===== config.mk =====
export PLATFORM = ihp-sg13g2
export DESIGN_NAME = bist_sram_dp_flat
export DESIGN_NICKNAME = d
export VERILOG_FILES = /design/src/rtl/bist_sram_dp_if.sv /design/src/rtl/bist_sram_dp.sv /design/src/flat_wrapper.sv
export SDC_FILE = /design/constraint.sdc
export NUM_CORES = 2
export LEC_CHECK = 0
export BUFFER_PORTS_ARGS = -buffer_cell sg13g2_buf_4
export CAP_MARGIN = 15
export CORE_MARGIN = 20
export CORE_UTILIZATION = 39
export DETAILED_ROUTE_END_ITERATION = 8
export PLACE_DENSITY = 0.64
export SYNTH_ARGS = -nofsm -noshare
export SYNTH_HDL_FRONTEND = slang
export SYNTH_SLANG_ARGS = --single-unit

===== constraint.sdc =====
create_clock -name clk -period 3.4 [get_ports clk]
set_clock_uncertainty 0.15 [all_clocks]
set_input_delay 0.34 -clock clk [delete_from_list [all_inputs] [get_ports clk]]
set_output_delay 0.34 -clock clk [all_outputs]
set_load 0.05 [all_outputs]

===== src/rtl/bist_sram_dp_if.sv =====
// bist_sram_dp_if: port bundle for the simple-dual-port BIST SRAM model
//   master drives: we/waddr/wdata (write port), re/raddr (read port),
//                  flt_we/flt_idx/flt_addr/flt_bit/flt_type/flt_en/flt_clr (fault table)
//   slave drives:  rdata (registered read data), rvalid (read accepted last cycle)
interface bist_sram_dp_if #(
    parameter int DATA_W  = 8,
    parameter int ADDR_W  = 8,
    parameter int NUM_FLT = 4
);
    localparam int IDX_W = NUM_FLT > 1 ? $clog2(NUM_FLT) : 1;
    localparam int BIT_W = DATA_W > 1 ? $clog2(DATA_W) : 1;
    logic              we;
    logic [ADDR_W-1:0] waddr;
    logic [DATA_W-1:0] wdata;
    logic              re;
    logic [ADDR_W-1:0] raddr;
    logic [DATA_W-1:0] rdata;
    logic              rvalid;
    logic              flt_we;
    logic [IDX_W-1:0]  flt_idx;
    logic [ADDR_W-1:0] flt_addr;
    logic [BIT_W-1:0]  flt_bit;
    logic [1:0]        flt_type;
    logic              flt_en;
    logic              flt_clr;
    modport master (
        output we, waddr, wdata, re, raddr,
        output flt_we, flt_idx, flt_addr, flt_bit, flt_type, flt_en, flt_clr,
        input  rdata, rvalid
    );
    modport slave (
        input  we, waddr, wdata, re, raddr,
        input  flt_we, flt_idx, flt_addr, flt_bit, flt_type, flt_en, flt_clr,
        output rdata, rvalid
    );
endinterface


===== src/rtl/bist_sram_dp.sv =====
// bist_sram_dp: simple-dual-port SRAM with programmable stuck-at/transition fault injection
//   clk  : sole clock
//   rst  : asynchronous active-high reset (clears read register and fault table, not the array)
//   bus  : slave side of bist_sram_dp_if (write port, read port, fault-table programming)
//   flt_type: 00 SA0, 01 SA1, 10 TF-up (no 0->1), 11 TF-down (no 1->0)
module bist_sram_dp #(
    parameter int DATA_W   = 8,
    parameter int ADDR_W   = 8,
    parameter int RDW_MODE = 0,
    parameter int NUM_FLT  = 4
) (
    input logic          clk,
    input logic          rst,
    bist_sram_dp_if.slave bus
);
    localparam int IDX_W = NUM_FLT > 1 ? $clog2(NUM_FLT) : 1;
    localparam int BIT_W = DATA_W > 1 ? $clog2(DATA_W) : 1;
    // one extra bit so a bit position >= DATA_W can be detected and ignored
    localparam logic [BIT_W:0] DW = DATA_W[BIT_W:0];
    logic [DATA_W-1:0] mem [2**ADDR_W];
    logic [NUM_FLT-1:0] f_en;
    logic [ADDR_W-1:0]  f_addr [NUM_FLT];
    logic [BIT_W-1:0]   f_bit  [NUM_FLT];
    logic [1:0]         f_type [NUM_FLT];
    logic [DATA_W-1:0]  cur, wval, rraw, rval, rdata_q;
    logic               rvalid_q;
    assign cur = mem[bus.waddr];
    // Transition faults: later (higher-index) entries override earlier ones on the same bit.
    // An unknown stored bit makes the blocking condition unknown, so the write proceeds normally.
    always_comb begin
        wval = bus.wdata;
        for (int i = 0; i < NUM_FLT; i++)
            if (f_en[i] && f_type[i][1] && f_addr[i] == bus.waddr && {1'b0, f_bit[i]} < DW) begin
                if (f_type[i][0] ? (cur[f_bit[i]] && !bus.wdata[f_bit[i]])
                                 : (!cur[f_bit[i]] && bus.wdata[f_bit[i]]))
                    wval[f_bit[i]] = cur[f_bit[i]];
                else
                    wval[f_bit[i]] = bus.wdata[f_bit[i]];
            end
    end
    // Old-data mode falls out of reading the array before the write lands.
    assign rraw = (RDW_MODE == 0 && bus.we && bus.waddr == bus.raddr) ? wval : mem[bus.raddr];
    always_comb begin
        rval = rraw;
        for (int i = 0; i < NUM_FLT; i++)
            if (f_en[i] && !f_type[i][1] && f_addr[i] == bus.raddr && {1'b0, f_bit[i]} < DW)
                rval[f_bit[i]] = f_type[i][0];
    end
    always_ff @(posedge clk)
        if (bus.we)
            mem[bus.waddr] <= wval;
    always_ff @(posedge clk or posedge rst)
        if (rst) begin
            f_en <= '0;
            for (int i = 0; i < NUM_FLT; i++) begin
                f_addr[i] <= '0;
                f_bit[i]  <= '0;
                f_type[i] <= '0;
            end
        end else if (bus.flt_clr)
            f_en <= '0;
        else if (bus.flt_we)
            for (int i = 0; i < NUM_FLT; i++)
                if (bus.flt_idx == i[IDX_W-1:0]) begin
                    f_en[i]   <= bus.flt_en;
                    f_addr[i] <= bus.flt_addr;
                    f_bit[i]  <= bus.flt_bit;
                    f_type[i] <= bus.flt_type;
                end
    always_ff @(posedge clk or posedge rst)
        if (rst) begin
            rdata_q  <= '0;
            rvalid_q <= 1'b0;
        end else begin
            rvalid_q <= bus.re;
            if (bus.re)
                rdata_q <= rval;
        end
    assign bus.rdata  = rdata_q;
    assign bus.rvalid = rvalid_q;
endmodule


===== src/flat_wrapper.sv =====
// flat-port wrapper written by rule: the top's interface ports become plain ports
module bist_sram_dp_flat 
#(
    parameter int DATA_W   = 8,
    parameter int ADDR_W   = 8,
    parameter int RDW_MODE = 0,
    parameter int NUM_FLT  = 4
)
  (clk, rst, bus_we, bus_waddr, bus_wdata, bus_re, bus_raddr, bus_flt_we, bus_flt_idx, bus_flt_addr, bus_flt_bit, bus_flt_type, bus_flt_en, bus_flt_clr, bus_rdata, bus_rvalid);
  bist_sram_dp_if #(.DATA_W(DATA_W), .ADDR_W(ADDR_W), .NUM_FLT(NUM_FLT)) bus_i ();
  input logic clk;
  input logic rst;
  input wire logic [$bits(bus_i.we)-1:0] bus_we;
  input wire logic [$bits(bus_i.waddr)-1:0] bus_waddr;
  input wire logic [$bits(bus_i.wdata)-1:0] bus_wdata;
  input wire logic [$bits(bus_i.re)-1:0] bus_re;
  input wire logic [$bits(bus_i.raddr)-1:0] bus_raddr;
  input wire logic [$bits(bus_i.flt_we)-1:0] bus_flt_we;
  input wire logic [$bits(bus_i.flt_idx)-1:0] bus_flt_idx;
  input wire logic [$bits(bus_i.flt_addr)-1:0] bus_flt_addr;
  input wire logic [$bits(bus_i.flt_bit)-1:0] bus_flt_bit;
  input wire logic [$bits(bus_i.flt_type)-1:0] bus_flt_type;
  input wire logic [$bits(bus_i.flt_en)-1:0] bus_flt_en;
  input wire logic [$bits(bus_i.flt_clr)-1:0] bus_flt_clr;
  output wire logic [$bits(bus_i.rdata)-1:0] bus_rdata;
  output wire logic [$bits(bus_i.rvalid)-1:0] bus_rvalid;
  assign bus_i.we = bus_we;
  assign bus_i.waddr = bus_waddr;
  assign bus_i.wdata = bus_wdata;
  assign bus_i.re = bus_re;
  assign bus_i.raddr = bus_raddr;
  assign bus_i.flt_we = bus_flt_we;
  assign bus_i.flt_idx = bus_flt_idx;
  assign bus_i.flt_addr = bus_flt_addr;
  assign bus_i.flt_bit = bus_flt_bit;
  assign bus_i.flt_type = bus_flt_type;
  assign bus_i.flt_en = bus_flt_en;
  assign bus_i.flt_clr = bus_flt_clr;
  assign bus_rdata = bus_i.rdata;
  assign bus_rvalid = bus_i.rvalid;
  bist_sram_dp #(.DATA_W(DATA_W), .ADDR_W(ADDR_W), .RDW_MODE(RDW_MODE), .NUM_FLT(NUM_FLT)) u_core (.clk(clk), .rst(rst), .bus(bus_i));
endmodule

# [Word level (Yosys, flattened, before mapping)]
# Memories as Yosys holds them, arrays and structs flattened.
# Index checks and enable logic that the tools add are counted.
[classes] n_lt_le_gt_ge=8 eq_ne=12 muxes=61 n_bitwise=1 n_reduce_logical=55
[ops] cell="$mux W8" n=13
[ops] cell="$bwmux W8" n=12
[ops] cell="$eq A8 B8 Y1" n=9
[ops] cell="$logic_and A1 B1 Y1" n=29
[ops] cell="$bmux W1 S3" n=8
[ops] cell="$mux W1" n=22
[ops] cell="$lt A3 B4 Y1 const B" n=4
[ops] cell="$demux W1 S3" n=4
[ops] cell="$ge A3 B1 Y1 const B" n=4
[ops] cell="$logic_not A1 Y1" n=12
[ops] cell="$reduce_and A3 Y1" n=4
[ops] cell="$reduce_bool A2 Y1" n=5
[ops] cell="$mux W4" n=2
[ops] cell="$reduce_and A2 Y1" n=4
[ops] cell="$eq A2 B2 Y1 const B" n=2
[ops] cell="$eq A2 B1 Y1 const B" n=1
[ops] cell="$logic_not A2 Y1" n=1
[ops] cell="$not A1 Y1" n=1
[totals] register_bits=65 mem_bits_rw=2048 inputBits=46 output_inout_bits=9 wordCells=156 n_memories=1
[memory_table] name="u_core.mem" words=256 width=8 read_ports=2 rd_ports_with_merged_regs=0 wr=1 line="bist_sram_dp.sv:20" rtl="logic [DATA_W-1:0] mem [2**ADDR_W];"

# [Logic depth before layout (Yosys ltp)]
# An unclocked memory read counts as a cell.
[depth] ltp_word=26 depth_mapped=24 ltp_nobuf=14

# [Least setup slack after synthesis]
# OpenSTA, ideal clock, no wires.
[synth_timing] path_type="input -> register" start="input bus_waddr[1]" end="memory u_core.mem[157][7]" setup_time_ps=124 arrival_ps=2629 required_time_ps=3126 slack_ps=497 stages=21 n_path_buf=9 path_cell_list="buf_16 buf_16 buf_8 buf_8 mux4_1 mux4_1 a21oi_1 a221oi_1 or4_1 buf_4 and2_1 nor4_2 nand3_1 buf_4 a21o_1 o21ai_1 a21o_1 buf_4 buf_8 buf_8 o21ai_1"
[synth_via] elab_chain_cells=17 word_cells_on_any_way=48 classes_between="eq/ne: 4; mux: 27; reduce/logical: 16; memory: 1"
[synth_lines] element="from (decl)" line="flat_wrapper.sv:14" rtl="input wire logic [$bits(bus_i.waddr)-1:0] bus_waddr;"
[synth_lines] element="$mem_v2 Z256 W8"
[synth_lines] element="$bmux W1 S3" line="bist_sram_dp.sv:34, bist_sram_dp.sv:35, bist_sram_dp.sv:36"
[synth_lines] element="$mux W1 (not written as such)" line="bist_sram_dp.sv:34, bist_sram_dp.sv:35, bist_sram_dp.sv:36"
[synth_lines] element="$logic_not A1 Y1" line="bist_sram_dp.sv:35" rtl=": (!cur[f_bit[i]] && bus.wdata[f_bit[i]]))"
[synth_lines] element="$logic_and A1 B1 Y1" line="bist_sram_dp.sv:35"
[synth_lines] element="$mux W1" line="bist_sram_dp.sv:34" rtl="if (f_type[i][0] ? (cur[f_bit[i]] && !bus.wdata[f_bit[i]])"
[synth_lines] element="$mux W8" line="bist_sram_dp.sv:34"
[synth_lines] element="$mux W8" line="bist_sram_dp.sv:33" rtl="if (f_en[i] && f_type[i][1] && f_addr[i] == bus.waddr && {1'b0, f_bit[i]} < DW) begin"
[synth_lines] element="$bwmux W8 (on tied branches)" line="bist_sram_dp.sv:38, bist_sram_dp.sv:36"
[synth_lines] element="$mux W8" line="bist_sram_dp.sv:34"
[synth_lines] element="$mux W8" line="bist_sram_dp.sv:33"
[synth_lines] element="$bwmux W8 (on tied branches)" line="bist_sram_dp.sv:38, bist_sram_dp.sv:36"
[synth_lines] element="$mux W8" line="bist_sram_dp.sv:34"
[synth_lines] element="$mux W8" line="bist_sram_dp.sv:33"
[synth_lines] element="$bwmux W8 (on tied branches)" line="bist_sram_dp.sv:38, bist_sram_dp.sv:36"
[synth_lines] element="$mux W8" line="bist_sram_dp.sv:34"
[synth_lines] element="$mux W8" line="bist_sram_dp.sv:33"
[synth_lines] element="to (decl)" line="bist_sram_dp.sv:20"
# Several ways; a longest one is shown, not always the timed one. The select of a mux whose other input is x is not followed.

# [Worst setup path after layout]
[layout_timing] start="input bus_waddr[5]" end="register u_core.rdata_q[1], in the netlist u_core.bus.rdata[1]"
[layout_via] elab_chain_cells=26 word_cells_on_any_way=59 classes_between="eq/ne: 5; mux: 36; reduce/logical: 17; memory: 1"
[layout_lines] element="$mem_v2 Z256 W8"
[layout_lines] element="$bmux W1 S3" line="bist_sram_dp.sv:34, bist_sram_dp.sv:35, bist_sram_dp.sv:36"
[layout_lines] element="$mux W1 (not written as such)" line="bist_sram_dp.sv:34, bist_sram_dp.sv:35, bist_sram_dp.sv:36"
[layout_lines] element="$logic_not A1 Y1" line="bist_sram_dp.sv:35"
[layout_lines] element="$logic_and A1 B1 Y1" line="bist_sram_dp.sv:35"
[layout_lines] element="$mux W1" line="bist_sram_dp.sv:34"
[layout_lines] element="$mux W8" line="bist_sram_dp.sv:34"
[layout_lines] element="$mux W8" line="bist_sram_dp.sv:33"
[layout_lines] element="[10 not listed]"
[layout_lines] element="$bwmux W8" line="bist_sram_dp.sv:47" rtl="rval[f_bit[i]] = f_type[i][0];"
[layout_lines] element="$mux W8 *" line="bist_sram_dp.sv:46" rtl="if (f_en[i] && !f_type[i][1] && f_addr[i] == bus.raddr && {1'b0, f_bit[i]} < DW)"
[layout_lines] element="$bwmux W8" line="bist_sram_dp.sv:47"
[layout_lines] element="$mux W8 *" line="bist_sram_dp.sv:46"
[layout_lines] element="$bwmux W8" line="bist_sram_dp.sv:47"
[layout_lines] element="$mux W8 *" line="bist_sram_dp.sv:46"
[layout_lines] element="$bwmux W8" line="bist_sram_dp.sv:47"
[layout_lines] element="$mux W8 *" line="bist_sram_dp.sv:46"
[layout_lines] element="to (signal assigned)" line="bist_sram_dp.sv:77" rtl="rdata_q <= rval;"
[layout_lines] element="to (decl)" line="bist_sram_dp.sv:25" rtl="logic [DATA_W-1:0] cur, wval, rraw, rval, rdata_q;"
# Every way passes the cells marked *; elsewhere a longest branch is shown, timed or not. The select of a mux whose other input is x is not followed.
# A chain may end at the register's enable or synchronous reset.

==> impl_metrics.json <==
{
  "fillCellCount": 31100,
  "tns_ns": -199.71,
  "worst_hold_path_type": "reg2reg",
  "n_antenna_cell": 0,
  "avgViaCountPerCell": 6.72,
  "cts_tree": "done",
  "violations": "fanout limit, setup timing",
  "seq_area_frac_synth_pct": 46.9,
  "placedCellCount": 14100,
  "cts.clk_slew.worst_paths_ns": 0.03,
  "first_global_vias": 95100,
  "yosysWarnings": 1,
  "gp_congestion": 0.551,
  "wl_metal3_mm": 277,
  "core_um2": 563000,
  "grt_first_pass_wirelength_mm": 830,
  "yosys_register_bits": 2113,
  "tightestPinTransition_ns": 0.744,
  "slew_violations": 0,
  "grt.overflow.total": 0,
  "grt_max_degree": 17,
  "whs_ns": 0.139,
  "route.detailed.drc": 0,
  "drt_iter0_drc": 7458,
  "htreeDepth": 6,
  "cp_slowest_cell": "nor4_1",
  "p_leak_nw": 20500,
  "clk_path_buf_depth": 4,
  "drv_cap": 0,
  "grt_usage_pct": 11.7,
  "crit_type": "in2reg",
  "crit_family": "simple AND/OR/NAND/NOR gates",
  "wl_mm": 600,
  "port_buffers": 54,
  "tapcell.inserted": 0,
  "fmax_ghz": 0.273,
  "synth_cells": 11000,
  "clk_latency_ns": 0.48,
  "vias": 97900,
  "die_y_um": 793,
  "ios": 55,
  "p_sw_share_pct": 19.0,
  "clock_sinks": 2113,
  "metal4_length_mm": 41.6,
  "numCtsBuffers": 346,
  "layout_min_cycle_time_ns": 3.66,
  "peakVddDrop_mv": 12.4,
  "layout_setup_ws_ns": -0.261,
  "p_sw_w": 0.0132,
  "powerDensity_nw_per_um2": 260,
  "root_buffer": "buf_16",
  "cpPeakStageDelay_ns": 0.40,
  "status": "complete, but fails checks",
  "die_area_um2": 628000,
  "wire_per_inst_um": 41.2,
  "drtAntennaViolNets": 0,
  "power.share.clock_pct": 35.0,
  "worst-path-buf-inv": 14,
  "setup_violations": 1959,
  "firstDrtPassIters": 5,
  "wl_metal2_mm": 278,
  "intPower_w": 0.0562,
  "row_count": 198,
  "antenna_found_initial": 5,
  "critPathRequiredTime_ns": 3.59,
  "arrival_ns": 3.85,
  "fin_crit_sh_pct": 108,
  "syn_area_um2": 221000,
  "synth_ff_type": "dfrbpq_1",
  "stdcell_count": 14600,
  "start_util_pct": 39.2,
  "syn_area_per_cell_um2": 20.0,
  "hold_violations": 0,
  "slew_headroom_pct": 70.3,
  "critPathMaxFanout": 7,
  "dp_hpwl_mm": 477,
  "area_growth_pct": 20.8,
  "r2r_setup_slack_ns": -0.08,
  "p_seq_share_pct": 52.6,
  "worstSetupEndpointType": "flip-flop",
  "cpMostUsedCell": "buf_1",
  "pwr-share-comb_pct": 12.4,
  "start_kind": "input port",
  "nNetsFinal": 14600,
  "die_x_um": 793,
  "drv_fanout": 1,
  "drive_above_1_share_pct": 11.9,
  "synth_cell_types": 43,
  "rsz0062_at_grt": "yes"
}
kinds of logic (layout without fill, tap and decap cells):
group                  count (synthesis)  in the layout  share of synthesized area, %
AO/OA/AOI/OAI                       2578           2578                          11.0
XOR/XNOR                              72             72                         0.473
buffers and inverters               1449           2944                          8.88
flip-flops                          2113           2113                          46.9
multiplexers                        1571           1571                          21.2
other                                  1           2048                       0.00329
AND/OR/NAND/NOR                     3248           3248                          11.6
synth_stat cells, types with 2 or more instances:
master | count | area, µm²
nand2_1 | 2202 | 16000
o21ai_1 | 2158 | 19600
dfrbpq_1 | 2113 | 104000
mux4_1 | 915 | 34900
mux2_1 | 656 | 11900
buf_1 | 617 | 4480
buf_8 | 298 | 7030
buf_2 | 292 | 2650
nor2_1 | 282 | 2050
nand2b_1 | 255 | 2310
a21oi_1 | 144 | 1310
a22oi_1 | 144 | 1560
buf_4 | 119 | 1730
nand3_1 | 108 | 980
a221oi_1 | 97 | 1410
nor4_1 | 83 | 904
buf_16 | 76 | 3450
and2_1 | 72 | 653
nor2b_1 | 62 | 562
nand4_1 | 53 | 577
inv_1 | 43 | 234
xnor2_1 | 39 | 566
xor2_1 | 33 | 479
nor3_1 | 32 | 290
a21o_1 | 30 | 381
or4_1 | 22 | 319
and4_1 | 17 | 247
and3_1 | 14 | 178
or2_1 | 14 | 127
nand3b_1 | 11 | 140
nor3_2 | 5 | 81.6
a21oi_2 | 4 | 58.1
nand2_2 | 3 | 32.7
nand2b_2 | 3 | 43.5
nor2_2 | 3 | 32.7
nor2b_2 | 3 | 38.1
and3_2 | 2 | 25.4
inv_2 | 2 | 14.5
inv_4 | 2 | 21.8
stage by stage:
stage	util [%]	total power (W)	worst slack, ns	cell area, µm²
floorplan	-	0.0419	0.497	236000
CTS	46.9	0.0686	-0.0562	264000
detailed placement	43.3	0.0443	-1.46	244000
global route	47.4	0.0708	-0.243	267000
global placement	43.3	0.0442	-0.947	244000
finish	47.4	0.0694	-0.261	267000
cells in the final DEF, fill, tap and decap left out, types with 32 or more instances in the layout:
master / count
nor3_1: 32
nand4_1: 53
inv_1: 44
buf_2: 481
xnor2_1: 39
nor2b_1: 59
nand3_1: 108
nand2b_1: 255
mux2_1: 655
tiehi: 2048
buf_16: 536
buf_8: 323
dfrbpq_1: 2096
nor4_1: 79
nand2_1: 2201
mux4_1: 915
nor2_1: 281
buf_4: 322
a21oi_1: 138
a22oi_1: 144
a221oi_1: 97
and2_1: 71
o21ai_1: 2158
xor2_1: 33
buf_1: 1203
worst paths after layout:
path / from / to / depth (start not counted)
setup / recovery: bus_waddr[5] / u_core.bus.rdata[1] / 28
hold / removal: u_core.mem[166][7] / u_core.mem[166][7] / 2
setup reg to reg: u_core.mem[62][7] / u_core.bus.rdata[1] / 26
hold reg to reg: u_core.mem[166][7] / u_core.mem[166][7] / 2
max in group asynchronous: rst / u_core.f_type[6] / 6
min in group asynchronous: rst / u_core.f_addr[4] / 3
sequential cells by signal (all words and copies together) (netlist names):
name / cells
u_core.bus.rdata: 8
u_core.bus.rvalid: 1
u_core.f_addr: 32
u_core.f_bit: 12
u_core.f_en: 4
u_core.f_type: 8
u_core.mem: 2048
tightest hold or removal path: stages, from the launching register on:
cell and delay [ns]:
dfrbpq_1 0.18, nand2_1 0.04, o21ai_1 0.04
power groups by stage:
stage | registers (W) | logic (W) | clock network [W]
final | 0.0365 | 0.00862 | 0.0243
after global routing | 0.0366 | 0.00907 | 0.0251
after CTS | 0.0365 | 0.00801 | 0.0242
after detailed placement | 0.0367 | 0.00758 | 0
after global placement | 0.0367 | 0.00752 | 0
after floorplan | 0.0364 | 0.00555 | 0
what timing repair did:
action | CTS | global route
endpoints found under the hold margin | 69 | 0
pin swaps | 62 | 102
gates resized for setup | 215 | 192
hold buffers | 31 | 0
setup buffers | 68 | 52
endpoints found under the setup margin | 2056 | 2031
area by class of cell:
cell class              count  area [µm²]  area share [%]
clock buffers             374       17000            6.36
clock inverters             1        5.44         0.00204
inverters                  47         270           0.101
multi-input cells        7469       97800            36.7
flip-flops and latches   2113      104000            38.8
tie cells                2048       14900            5.57
repair buffers           2522       33200            12.5
metal layers:
metal	GRT usage (%)	part of all wire, %	vias up
Metal3	19.9	46	4035
Metal1	-	-	47000
Metal2	26.5	46	46700
Metal4	0.834	6.9	151
Metal5	0.214	0.65	-
Power figures use the tool's default switching activity.
